<file path="config.mk">
export PLATFORM = asap7
export DESIGN_NAME = mskaes_ak_serial_flat
export DESIGN_NICKNAME = d
export VERILOG_FILES = /design/src/rtl/mskaes_ak_pkg.sv /design/src/rtl/mskaes_ak_serial_if.sv /design/src/rtl/mskaes_ak_slice.sv /design/src/rtl/mskaes_ak_serial.sv /design/src/flat_wrapper.sv
export SDC_FILE = /design/constraint.sdc
export NUM_CORES = 1
export LEC_CHECK = 0
export ABC_AREA = 1
export BUFFER_PORTS_ARGS = -buffer_cell BUFx2_ASAP7_75t_R
export CAP_MARGIN = 25
export CORE_AREA = 1.2 1.2 31.5 31.7
export CORNER = WC
export DETAILED_ROUTE_END_ITERATION = 10
export DIE_AREA = 0 0 32.7 32.9
export GPL_TIMING_DRIVEN = 0
export MAX_ROUTING_LAYER = M5
export PLACE_DENSITY = 0.82
export RECOVER_POWER = 25
export REMOVE_ABC_BUFFERS = 1
export SYNTH_ARGS = -nofsm -noshare
export SYNTH_HDL_FRONTEND = slang
export SYNTH_SLANG_ARGS = --single-unit
</file>
<file path="constraint.sdc">
# times in ps, capacitances in fF
create_clock -name clk -period 3910 [get_ports clk]
set_clock_uncertainty 5 [all_clocks]
set_input_delay 977.5 -clock clk [delete_from_list [all_inputs] [get_ports clk]]
set_output_delay 977.5 -clock clk [all_outputs]
set_load 3 [all_outputs]
</file>
<file path="src/rtl/mskaes_ak_pkg.sv">
// rtl/mskaes_ak_pkg.sv - shared types, constants and share-index helper for the masked AddRoundKey block
//
// Purpose : FSM state enum, AES state width, and the (bit, share) -> flat-index mapping
//           used by every sharing in this block (bit b share s lives at b*d+s).
// Ports   : none (package).
package mskaes_ak_pkg;

    typedef enum logic [1:0] {
        IDLE,
        BUSY,
        DONE
    } ak_state_e;

    localparam int NBITS = 128;

    // Flat position of bit b, share s in a d-share vector.
    function automatic int sh_idx(input int b, input int s, input int nsh);
        return b * nsh + s;
    endfunction

endpackage

</file>
<file path="src/rtl/mskaes_ak_serial_if.sv">
// rtl/mskaes_ak_serial_if.sv - handshake/data bundle for mskaes_ak_serial
//
// Purpose : groups the input pair handshake, the result handshake and (optionally) the
//           refresh randomness into one interface.
// Ports   : master (producer/consumer side) drives in_valid, sh_state_in, sh_key_in,
//           out_ready, rnd; slave (the block) drives in_ready, out_valid, sh_state_out.
// Config  : MSKAES_AK_REFRESH_EN adds rnd (W*(d-1) bits).
interface mskaes_ak_serial_if #(
    parameter int d = 2,
    parameter int W = 32
);
    logic               in_valid;
    logic               in_ready;
    logic [128*d-1:0]   sh_state_in;
    logic [128*d-1:0]   sh_key_in;
    logic               out_valid;
    logic               out_ready;
    logic [128*d-1:0]   sh_state_out;
`ifdef MSKAES_AK_REFRESH_EN
    logic [W*(d-1)-1:0] rnd;

    modport master (
        output in_valid, sh_state_in, sh_key_in, out_ready, rnd,
        input  in_ready, out_valid, sh_state_out
    );

    modport slave (
        input  in_valid, sh_state_in, sh_key_in, out_ready, rnd,
        output in_ready, out_valid, sh_state_out
    );
`else
    modport master (
        output in_valid, sh_state_in, sh_key_in, out_ready,
        input  in_ready, out_valid, sh_state_out
    );

    modport slave (
        input  in_valid, sh_state_in, sh_key_in, out_ready,
        output in_ready, out_valid, sh_state_out
    );
`endif
endinterface

</file>
<file path="src/rtl/mskaes_ak_slice.sv">
// rtl/mskaes_ak_slice.sv - combinational W-bit chunk of masked AddRoundKey
//
// Purpose : share-wise XOR of one state chunk with one key chunk; with
//           MSKAES_AK_REFRESH_EN the key chunk is re-shared with fresh randomness first.
// Ports   : st_chunk / key_chunk  in  W*d   chunk bits, local bit j share s at j*d+s
//           rnd                   in  W*(d-1) one W-bit mask per share 0..d-2 (macro only)
//           sum_chunk             out W*d   st_chunk ^ (refreshed) key_chunk
module mskaes_ak_slice #(
    parameter int d = 2,
    parameter int W = 32
) (
    input  logic [W*d-1:0]     st_chunk,
    input  logic [W*d-1:0]     key_chunk,
`ifdef MSKAES_AK_REFRESH_EN
    input  logic [W*(d-1)-1:0] rnd,
`endif
    output logic [W*d-1:0]     sum_chunk
);

    logic [W*d-1:0] key_r;

    always_comb begin
        key_r = key_chunk;
`ifdef MSKAES_AK_REFRESH_EN
        // Masks added to shares 0..d-2 are cancelled by their XOR on share d-1,
        // so the unmasked key bit is untouched.
        for (int j = 0; j < W; j++) begin
            logic acc;
            acc = 1'b0;
            for (int s = 0; s < d - 1; s++) begin
                key_r[j*d+s] = key_r[j*d+s] ^ rnd[s*W+j];
                acc          = acc ^ rnd[s*W+j];
            end
            key_r[j*d+d-1] = key_r[j*d+d-1] ^ acc;
        end
`endif
        sum_chunk = st_chunk ^ key_r;
    end

endmodule

</file>
<file path="src/rtl/mskaes_ak_serial.sv">
// rtl/mskaes_ak_serial.sv - serialised masked AES AddRoundKey over d-share Boolean sharings
//
// Purpose : captures a shared 128-bit state and round key, XORs them share-wise one W-bit
//           chunk per cycle (NCHUNK = 128/W cycles) and holds the shared result until taken.
// Ports   : clk, rst (async, active-high); bus (slave modport of mskaes_ak_serial_if):
//           in_valid/in_ready + sh_state_in/sh_key_in, out_valid/out_ready + sh_state_out,
//           rnd when MSKAES_AK_REFRESH_EN is defined.
// Config  : MSKAES_AK_REFRESH_EN - refresh key shares with rnd before each chunk XOR.
module mskaes_ak_serial
    import mskaes_ak_pkg::*;
#(
    parameter int d = 2,
    parameter int W = 32
) (
    input  logic              clk,
    input  logic              rst,
    mskaes_ak_serial_if.slave bus
);

    localparam int NCHUNK = NBITS / W;
    localparam int CW     = (NCHUNK > 1) ? $clog2(NCHUNK) : 1;
    localparam int CHW    = W * d;

    ak_state_e          state;
    logic [CW-1:0]      cnt;
    logic [NBITS*d-1:0] st_q;
    logic [NBITS*d-1:0] key_q;
    logic [CHW-1:0]     chunk_sum;
    int                 base;

    // Because shares of a bit are adjacent, chunk cnt of all shares is one contiguous slice.
    assign base = sh_idx(int'(cnt) * W, 0, d);

    mskaes_ak_slice #(
        .d (d),
        .W (W)
    ) u_slice (
        .st_chunk  (st_q[base +: CHW]),
        .key_chunk (key_q[base +: CHW]),
`ifdef MSKAES_AK_REFRESH_EN
        .rnd       (bus.rnd),
`endif
        .sum_chunk (chunk_sum)
    );

    // rst gates in_ready so nothing is offered acceptance while reset is held.
    assign bus.in_ready     = !rst && ((state == IDLE) || ((state == DONE) && bus.out_ready));
    assign bus.out_valid    = (state == DONE);
    assign bus.sh_state_out = st_q;

    always_ff @(posedge clk or posedge rst) begin
        if (rst) begin
            state <= IDLE;
            cnt   <= '0;
            st_q  <= '0;
            key_q <= '0;
        end else begin
            case (state)
                IDLE: begin
                    if (bus.in_valid) begin
                        st_q  <= bus.sh_state_in;
                        key_q <= bus.sh_key_in;
                        cnt   <= '0;
                        state <= BUSY;
                    end
                end
                BUSY: begin
                    st_q[base +: CHW] <= chunk_sum;
                    if (cnt == CW'(NCHUNK - 1)) begin
                        state <= DONE;
                    end else begin
                        cnt <= cnt + 1'b1;
                    end
                end
                DONE: begin
                    if (bus.out_ready) begin
                        if (bus.in_valid) begin
                            st_q  <= bus.sh_state_in;
                            key_q <= bus.sh_key_in;
                            cnt   <= '0;
                            state <= BUSY;
                        end else begin
                            state <= IDLE;
                        end
                    end
                end
                default: state <= IDLE;
            endcase
        end
    end

endmodule

</file>
<file path="src/flat_wrapper.sv">
// flat-port wrapper written by rule: the top's interface ports become plain ports
module mskaes_ak_serial_flat import mskaes_ak_pkg::*;
#(
    parameter int d = 2,
    parameter int W = 32
)
  (clk, rst, bus_in_valid, bus_sh_state_in, bus_sh_key_in, bus_out_ready, bus_in_ready, bus_out_valid, bus_sh_state_out);
  mskaes_ak_serial_if #(.d(d), .W(W)) bus_i ();
  input  logic clk;
  input  logic rst;
  input wire logic [$bits(bus_i.in_valid)-1:0] bus_in_valid;
  input wire logic [$bits(bus_i.sh_state_in)-1:0] bus_sh_state_in;
  input wire logic [$bits(bus_i.sh_key_in)-1:0] bus_sh_key_in;
  input wire logic [$bits(bus_i.out_ready)-1:0] bus_out_ready;
  output wire logic [$bits(bus_i.in_ready)-1:0] bus_in_ready;
  output wire logic [$bits(bus_i.out_valid)-1:0] bus_out_valid;
  output wire logic [$bits(bus_i.sh_state_out)-1:0] bus_sh_state_out;
  assign bus_i.in_valid = bus_in_valid;
  assign bus_i.sh_state_in = bus_sh_state_in;
  assign bus_i.sh_key_in = bus_sh_key_in;
  assign bus_i.out_ready = bus_out_ready;
  assign bus_in_ready = bus_i.in_ready;
  assign bus_out_valid = bus_i.out_valid;
  assign bus_sh_state_out = bus_i.sh_state_out;
  mskaes_ak_serial #(.d(d), .W(W)) u_core (.clk(clk), .rst(rst), .bus(bus_i));
endmodule
</file>
* Word-level counts from Yosys, hierarchy flattened *
Cells that the tools add are included.

word-level totals
  bits in registers = 516
  input bits = 516
  output and inout bits = 258
  word-level logic and storage cells = 45

cells by class
  $add $sub $neg = 2
  equality and inequality tests = 7
  shift operators = 4
  mux-type cells = 16
  bitwise gates (word level) = 1
  reduce and logical (&&, ||, !) cells = 11

operators with widths
  operator                                                                   count
  256-bit 2-to-1 mux                                                         4
  256-bit case mux with 3 select lines                                       1
  256-bit case mux with 2 select lines                                       1
  256-bit by 9-bit variable part select with 64-bit output                   2
  256-bit bitwise mux                                                        1
  64-bit by 33-bit variable shift with 256-bit output, first input constant  1
  64-bit by 33-bit variable part select with 256-bit output                  1
  64-bit XOR                                                                 1
  8-bit negation with 33-bit output                                          1
  2-bit 2-to-1 mux                                                           6
  2-bit case mux with 3 select lines                                         2
  2-bit inequality test, second input constant                               3
  3-bit AND reduction                                                        2
  2-bit == test, second input constant                                       2
  2-bit AND reduction                                                        2
  3-bit nonzero test                                                         1
  2-bit by 1-bit adder with 2-bit output, second input constant              1
  2-bit by 1-bit == test with 1-bit output, second input constant            1
  1-bit logical AND                                                          2
  2-bit zero test                                                            1
  2-bit by 1-bit inequality test with 1-bit output, second input constant    1
  2-bit nonzero test                                                         1
  1-bit zero test                                                            1
  1-bit logical OR                                                           1
  1-bit 2-to-1 mux                                                           1

* Longest topological paths before layout *
Gate-level depths: netlist of the first run.

  depth after elaboration = 5
  depth in mapped cells = 10
  gate-level depth less buffers = 7

* Hierarchy *
Synthesis of the first run repeated with hierarchy kept, for this count alone.

second synthesis, totals
  cells, all modules = 3120
  area total of the unflattened synthesis = 453.700 µm²

by module, submodules not included
  module            times used  cells an instance  area an instance (µm²)  seq. area each (µm²)
  mskaes_ak_serial  1           3056               442.503                 195.605
  mskaes_ak_slice   1           64                 11.197                  0.000

* Worst setup path after synthesis of the first run *
OpenSTA, ideal clock, no wires.

  path type = input-to-output
  from = input port bus_out_ready
  to = output port bus_in_ready
  arrival = 1036.9 ps
  required time = 2927.5 ps
  path slack = 1890.6 ps
  stages = 2
  buffers on the path = 0
  path through = OAI21x1 NOR2x1

between the ends
  cells in the longest elaborated chain, start to end = 3

RTL lines
  what                line                    RTL
  start: declaration  flat_wrapper.sv:14      input wire logic [$bits(bus_i.out_ready)-1:0] bus_out_ready;
  1-bit logical AND   mskaes_ak_serial.sv:47  assign bus.in_ready = !rst && ((state == IDLE) || ((state == DONE) && bus.out_ready));
  1-bit logical OR    mskaes_ak_serial.sv:47
  1-bit logical AND   mskaes_ak_serial.sv:47
  end: declaration    flat_wrapper.sv:15      output wire logic [$bits(bus_i.in_ready)-1:0] bus_in_ready;

Every way passes these cells.

* Final worst setup path of the first run *
Same ends and word-level chain as after synthesis.

==> run_results.csv, run 1 <==
group,metric,value,unit
status,status,"completed",
sta,slew_viol_final,0,
clock_network,htree_levels,1,
setup_path,rrSetupSlack,2878,ps
detailed_routing,drc,0,
clock_network,ctsRootBufferMaster,"BUFx8",
setup_path,worstPathCellList,"BUFx2 -> OAI21x1 -> NOR2x1 -> BUFx2",
run,timing.max_cap.violations,0,
detailed_routing,drtIter0Drc,701,
sta,setup_slack,1820,ps
sta,setup-violations-final,0,
sta,maxSlewHeadroom,10.2,%
cells_and_area,antennaDiodeCount,0,
synth,syn-instance-count,4130,
cells_and_area,area_growth,24.5,%
power,pwr-share-comb,68.0,%
die,core_area,914,µm²
setup_path,r2r_start,"u_core.cnt[0]$_DFFE_PP0P_",
setup_path,crit_path_frequent_cell,"BUFx2",
synth,synth_area_leaders,"DFFASRHQNx1, NOR2x1, OAI21x1",
power,swShare,48.8,%
synth,yosysTopAreaCellShare,37.6,%
setup_path,cpMaxStageDelayCell,"BUFx2",
clock_network,clk_path_buf_depth,3,
synth,yosys-top-cells-count,"NOR2x1, INVx1, DFFASRHQNx1",
clock_network,clk_latency,150,ps
power,leakagePower,6340,nW
sta,finalSetupTns,0,ps
global_route,grt_pass1_vias,38200,
synth,syn-cell-area,520,µm²
die,fp-row-count,112,
detailed_routing,first_pass_iters,4,
placement,placed_area,637,µm²
power,power_density,1760,nW/µm²
synth,synth_cell_types,19,
global_route,overflow,0,
clock_network,postCtsResizedCells,0,
power,seqPwrFrac,23.5,%
setup_path,crit_fanout,2,
sta,worst_pin_slew,287,ps
clock_network,clk_pin_slew_worst_paths,25,ps
setup_path,start_kind,"primary input",
power,p_switching,0.555,mW
worst_hold_path,hold_path_class,"flop to flop",
detailed_routing,wl_per_cell,2.49,µm
detailed_routing,vias,41700,
synth,yosysTopAreaCell,"DFFASRHQNx1",
sta,fmax,478,MHz
synth,ys_ff_latch,516,
cells_and_area,fin_util,70.8,%
detailed_routing,vias_per_cell,7.25,
power,p_int,0.577,mW
setup_path,path_class,"primary input to primary output",
detailed_routing,postRouteAntennaNets,0,
synth,syn_area_per_cell,0.126,µm²
clock_network,postCtsSetupBuffers,0,
clock_network,cts_tree,"built",
cells_and_area,fin_nets,5959,
die,die_h,32.9,µm
cells_and_area,fin_area,647,µm²
sta,fin_crit,2090,ps
synth,yosys.cell_count.top_type,"NOR2x1",
setup_path,worst_ep_arrival_time,1108,ps
die,ios,774,
setup_path,cp.required,2928,ps
placement,dp_slack,1814,ps
global_route,grt.total_usage,20.4,%
synth,synthFlopType,"DFFASRHQNx1",
setup_path,crit_buf_inv,2,
clock_network,cts_hold_buffers,0,
die,initial_core_util,56.8,%
setup_path,cpPeakStageDelay,42,ps
detailed_routing,wl,14300,µm
global_route,grt_pass1_wl,21400,µm
power,power_frac_clock,8.5,%
setup_path,cp_top_family,"buffers and inverters",
sta,timing.final.crit_share,53.5,%
cells_and_area,drive_gt1_share,22.6,%
synth,async_flop_share,100,%
setup_path,startpoint,"bus_out_ready",
clock_network,cts_buffers,31,
synth,yosys_warnings,1,
sta,hold_viol_final,0,
placement,hpwl,11600,µm
worst_hold_path,min_from,"u_core.bus.sh_state_out[4]$_DFFE_PP0P_",
die,die_area,1080,µm²
power,power,1.14,mW
die,die_x,32.7,µm
global_route,grt_max_degree,41,
placement,place_congestion,0.628,
setup_path,end_kind,"primary output",
power,peakVddDrop,0.000645,V
clock_network,cts.sinks,516,
placement,portBuffers,773,
sta,rsz0062_at_grt,"false",
synth,synth_seq_area_share,37.6,%
==> cell usage in the layout, fill, tap and decap left out, drive strengths merged <==
master,instances
BUF,1086
NOR2,918
INV,632
DFFASRHQN,516
TIEHI,516
OAI21,457
NAND2,383
AOI21,368
AO21,258
AOI22,201
AND2,88
OA21,29
XNOR2,14
==> path summary, 6_finish.rpt <==
path                                                       endpoint  depth (start not counted)
setup / recovery                                       bus_in_ready                          4
hold / removal               u_core.bus.sh_state_out[4]$_DFFE_PP0P_                          3
setup reg to reg           u_core.bus.sh_state_out[175]$_DFFE_PP0P_                         17
hold reg to reg              u_core.bus.sh_state_out[4]$_DFFE_PP0P_                          3
max in group asynchronous   u_core.bus.sh_state_out[37]$_DFFE_PP0P_                          7
min in group asynchronous   u_core.bus.sh_state_out[61]$_DFFE_PP0P_                          2
==> sequential cells by signal (all words and copies together), names as in the netlist <==
signal and cells:
u_core.cnt 2, u_core.bus.sh_state_out 256, u_core.key_q 256, u_core.state 2
==> logic make-up (layout without fill, tap and decap cells) <==
logic type | Yosys count | in the layout | share of synthesized area, %
and+or+nand+nor | 1389 | 1389 | 23.4
buffers and inverters | 897 | 1718 | 9.48
DFF | 516 | 516 | 37.6
AOI/OAI and AO/OA | 1313 | 1313 | 29.1
xor gates and xnor gates | 14 | 14 | 0.432
other | 1 | 516 | 0.00841
==> power groups by stage <==
stage	Combinational, mW	Sequential, mW	Clock [mW]
final	0.774	0.268	0.0973
after detailed placement	0.770	0.270	0
after floorplan	0.957	0.298	0
after CTS	0.773	0.267	0.0974
after global placement	1.16	0.309	0
after global routing	0.807	0.272	0.101
==> layout make-up <==
type / instances / area [µm²]
repair buffers: 1038 / 105
tie cells: 516 / 22.6
clock inverters: 8 / 0.642
well taps: 281 / 8.19
inverters: 624 / 27.6
clock buffers: 48 / 12.3
flip-flops and latches: 516 / 196
fillers: 4565 / 267
multi-input cells: 2716 / 275
==> through the flow <==
stage                     hold slack, ps  cells
after CTS                            105   5747
final                                105   5747
after global routing                 110   5747
after floorplan                      103   4372
after detailed placement             104   5691
after global placement               104   5426
==> worst reg2reg max path: stages (launching register included) <==
cell and delay (ps):
DFFASRHQNx1 126, BUFx6f 53, BUFx6f 37, BUFx6f 35, BUFx6f 35, BUFx6f 38
BUFx6f 36, INVx6 58, BUFx24 84, NOR2x1 102, AND2x2 70, BUFx12 51
NOR2x1 79, BUFx6f 61, BUFx6f 39, BUFx6f 39, AOI22x1 27, OAI21x1 20
==> routing by layer <==
layer / up-vias / routed length, µm / track usage [%]
M1: 15100 / - / -
M2: 22500 / 4360 / 34.6
M3: 3545 / 6820 / 31.7
M4: 534 / 2420 / 6.29
M5: 0 / 705 / 4.24
M6: 0 / 0 / -
M7: - / 0 / -
No activity file was read; power rests on OpenSTA's default activity.
==> inputs of run 2 (changes only) <==
--- a/config.mk
+++ b/config.mk
@@ -8,13 +8,13 @@
 export ABC_AREA = 1
 export BUFFER_PORTS_ARGS = -buffer_cell BUFx2_ASAP7_75t_R
 export CAP_MARGIN = 25
-export CORE_AREA = 1.2 1.2 31.5 31.7
+export CORE_AREA = 1.2 1.2 33 33.2
 export CORNER = WC
 export DETAILED_ROUTE_END_ITERATION = 10
-export DIE_AREA = 0 0 32.7 32.9
+export DIE_AREA = 0 0 34.2 34.4
 export GPL_TIMING_DRIVEN = 0
 export MAX_ROUTING_LAYER = M5
-export PLACE_DENSITY = 0.82
+export PLACE_DENSITY = 0.79
 export RECOVER_POWER = 25
 export REMOVE_ABC_BUFFERS = 1
 export SYNTH_ARGS = -nofsm -noshare
==> constraint.sdc (replaced) <==
# times in ps, capacitances in fF
create_clock -name clk -period 1920 [get_ports clk]
set_clock_uncertainty 5 [all_clocks]
set_input_delay 480 -clock clk [delete_from_list [all_inputs] [get_ports clk]]
set_output_delay 480 -clock clk [all_outputs]
set_load 3 [all_outputs]
==> run_results.csv, run 2 (synthesis gave the netlist of run 1 again) <==
group,metric,value,unit
status,status,"finished, violations left",
status,violations,"slew limit",
setup_path,cp.required,2008,ps
die,die_h,34.4,µm
clock_network,clk_pin_slew_worst_paths,23,ps
clock_network,clk_path_buf_depth,3,
power,peakVddDrop,0.00142,V
clock_network,postCtsResizedCells,0,
cells_and_area,area_growth,24.8,%
detailed_routing,postRouteAntennaNets,0,
sta,fin_crit,1151,ps
cells_and_area,antennaDiodeCount,0,
detailed_routing,wl_m2,4480,µm
power,swShare,48.8,%
cells_and_area,fin_area,649,µm²
die,core_area,1000,µm²
power,leakagePower,6370,nW
clock_network,cts_hold_buffers,0,
sta,hold-worst-slack,104,ps
cells_and_area,multi_input_area,275,µm²
clock_network,postCtsSetupBuffers,0,
global_route,grt_pass1_vias,38100,
placement,placed_area,638,µm²
cells_and_area,fillers,5006,
setup_path,crit_fanout,17,
sta,maxSlewHeadroom,-23.6,%
global_route,grt.total_usage,18.9,%
detailed_routing,route.m4.wl,2310,µm
global_route,overflow,0,
cells_and_area,fin_nets,5965,
placement,portBuffers,773,
cells_and_area,final_common_cell,"NOR2x1",
power,p_int,1.18,mW
clock_network,cts_tree,"built",
detailed_routing,top_layer,"M5",
setup_path,start_kind,"primary input",
clock_network,clk_latency,138,ps
sta,finalSetupTns,0,ps
detailed_routing,wl,14500,µm
global_route,grt_max_degree,42,
die,ios,774,
cells_and_area,drive_gt1_share,22.6,%
detailed_routing,first_pass_iters,4,
setup_path,worst_ep_arrival_time,1239,ps
sta,worst_pin_slew,395,ps
setup_path,path_class,"primary input to flop",
placement,dp_slack,673,ps
clock_network,htree_levels,2,
clock_network,ctsRootBufferMaster,"BUFx8",
sta,fmax,869,MHz
detailed_routing,vias_per_cell,7.14,
die,fp-row-count,117,
clock_network,cts.sinks,516,
power,power_density,3570,nW/µm²
cells_and_area,regArea,196,µm²
sta,rsz0062_at_grt,"false",
worst_hold_path,hold_path_class,"flop to flop",
sta,setup-violations-final,0,
detailed_routing,wl_m3,6880,µm
setup_path,end_kind,"flop",
placement,hpwl,11800,µm
die,die_x,34.2,µm
sta,slew_viol_final,31,
power,pwr-share-comb,67.8,%
die,die_area,1180,µm²
die,initial_core_util,51.8,%
run,timing.max_cap.violations,0,
detailed_routing,drtIter0Drc,606,
cells_and_area,fin_util,64.7,%
power,power_frac_clock,8.7,%
sta,timing.final.crit_share,60.0,%
placement,place_congestion,0.630,
detailed_routing,vias,41100,
detailed_routing,wl_per_cell,2.51,µm
global_route,grt_pass1_wl,21700,µm
detailed_routing,drc,0,
clock_network,cts_buffers,34,
power,p_switching,1.13,mW
sta,hold_viol_final,0,
cells_and_area,final_cell_mix,"NOR2x1, BUFx2, INVx1",
sta,setup_slack,769,ps
power,seqPwrFrac,23.5,%
-- run 2: changes by cell type in the layout (fill, tap and decap cells not counted), sizes merged --
cell     before   now
INV         632   627
BUF        1086  1093
CKINVDC       0     1
-- run 2: per-stage QoR --
| stage | cells | total power [mW] |
|---|---|---|
| floorplan | 4372 | 2.25 |
| global placement | 5438 | 2.31 |
| detailed placement | 5706 | 2.11 |
| CTS | 5762 | 2.32 |
| global route | 5762 | 2.40 |
| finish | 5762 | 2.32 |
-- run 2: path summary, 6_finish.rpt --
check	from	to	slack (ps)	depth (start not counted)
max in group asynchronous	rst	u_core.key_q[118]$_DFFE_PP0P_	886	6
worst min-delay path	u_core.bus.sh_state_out[39]$_DFFE_PP0P_	u_core.bus.sh_state_out[39]$_DFFE_PP0P_	104	3
worst max register to register	u_core.cnt[1]$_DFFE_PP0P_	u_core.bus.sh_state_out[252]$_DFFE_PP0P_	890	20
worst max-delay path	bus_out_ready	u_core.bus.sh_state_out[178]$_DFFE_PP0P_	769	17
min in group asynchronous	rst	u_core.bus.sh_state_out[35]$_DFFE_PP0P_	451	2
worst min register to register	u_core.bus.sh_state_out[39]$_DFFE_PP0P_	u_core.bus.sh_state_out[39]$_DFFE_PP0P_	104	3
-- run 2: cell type report --
cell class	instances	area share, %
Multi-Input combinational cell	2716	42.4
Sequential cell	516	30.2
Timing Repair Buffer	1041	16.3
Inverter	624	4.26
Tie cell	516	3.48
Clock buffer	52	2.00
Tap cell	293	1.32
Clock inverter	4	0.0922
-- run 2: power by group through the flow --
stage	Combinational (mW)	Clock (mW)	Sequential [mW]
after floorplan	1.66	0	0.585
after global placement	1.74	0	0.567
after detailed placement	1.57	0	0.547
after CTS	1.57	0.203	0.543
after global routing	1.64	0.211	0.552
final	1.57	0.202	0.544
-- run 2: worst max-delay path: stages --
cell	delay, ps
BUFx2	29
OAI21x1	33
NOR2x1	72
BUFx6f	59
BUFx12f	38
BUFx12	51
BUFx12	49
BUFx6f	41
BUFx12	50
BUFx12	50
NOR2x1	61
BUFx6f	53
BUFx6f	37
BUFx6f	36
BUFx6f	32
AOI21x1	17
AOI21x1	18
-- run 2: per-layer routing --
layer	vias to the layer above	global-route usage (%)
M7	-	-
M6	0	-
M5	0	4.82
M4	518	6.36
M3	3198	29.1
M2	22300	31.1
M1	15100	-
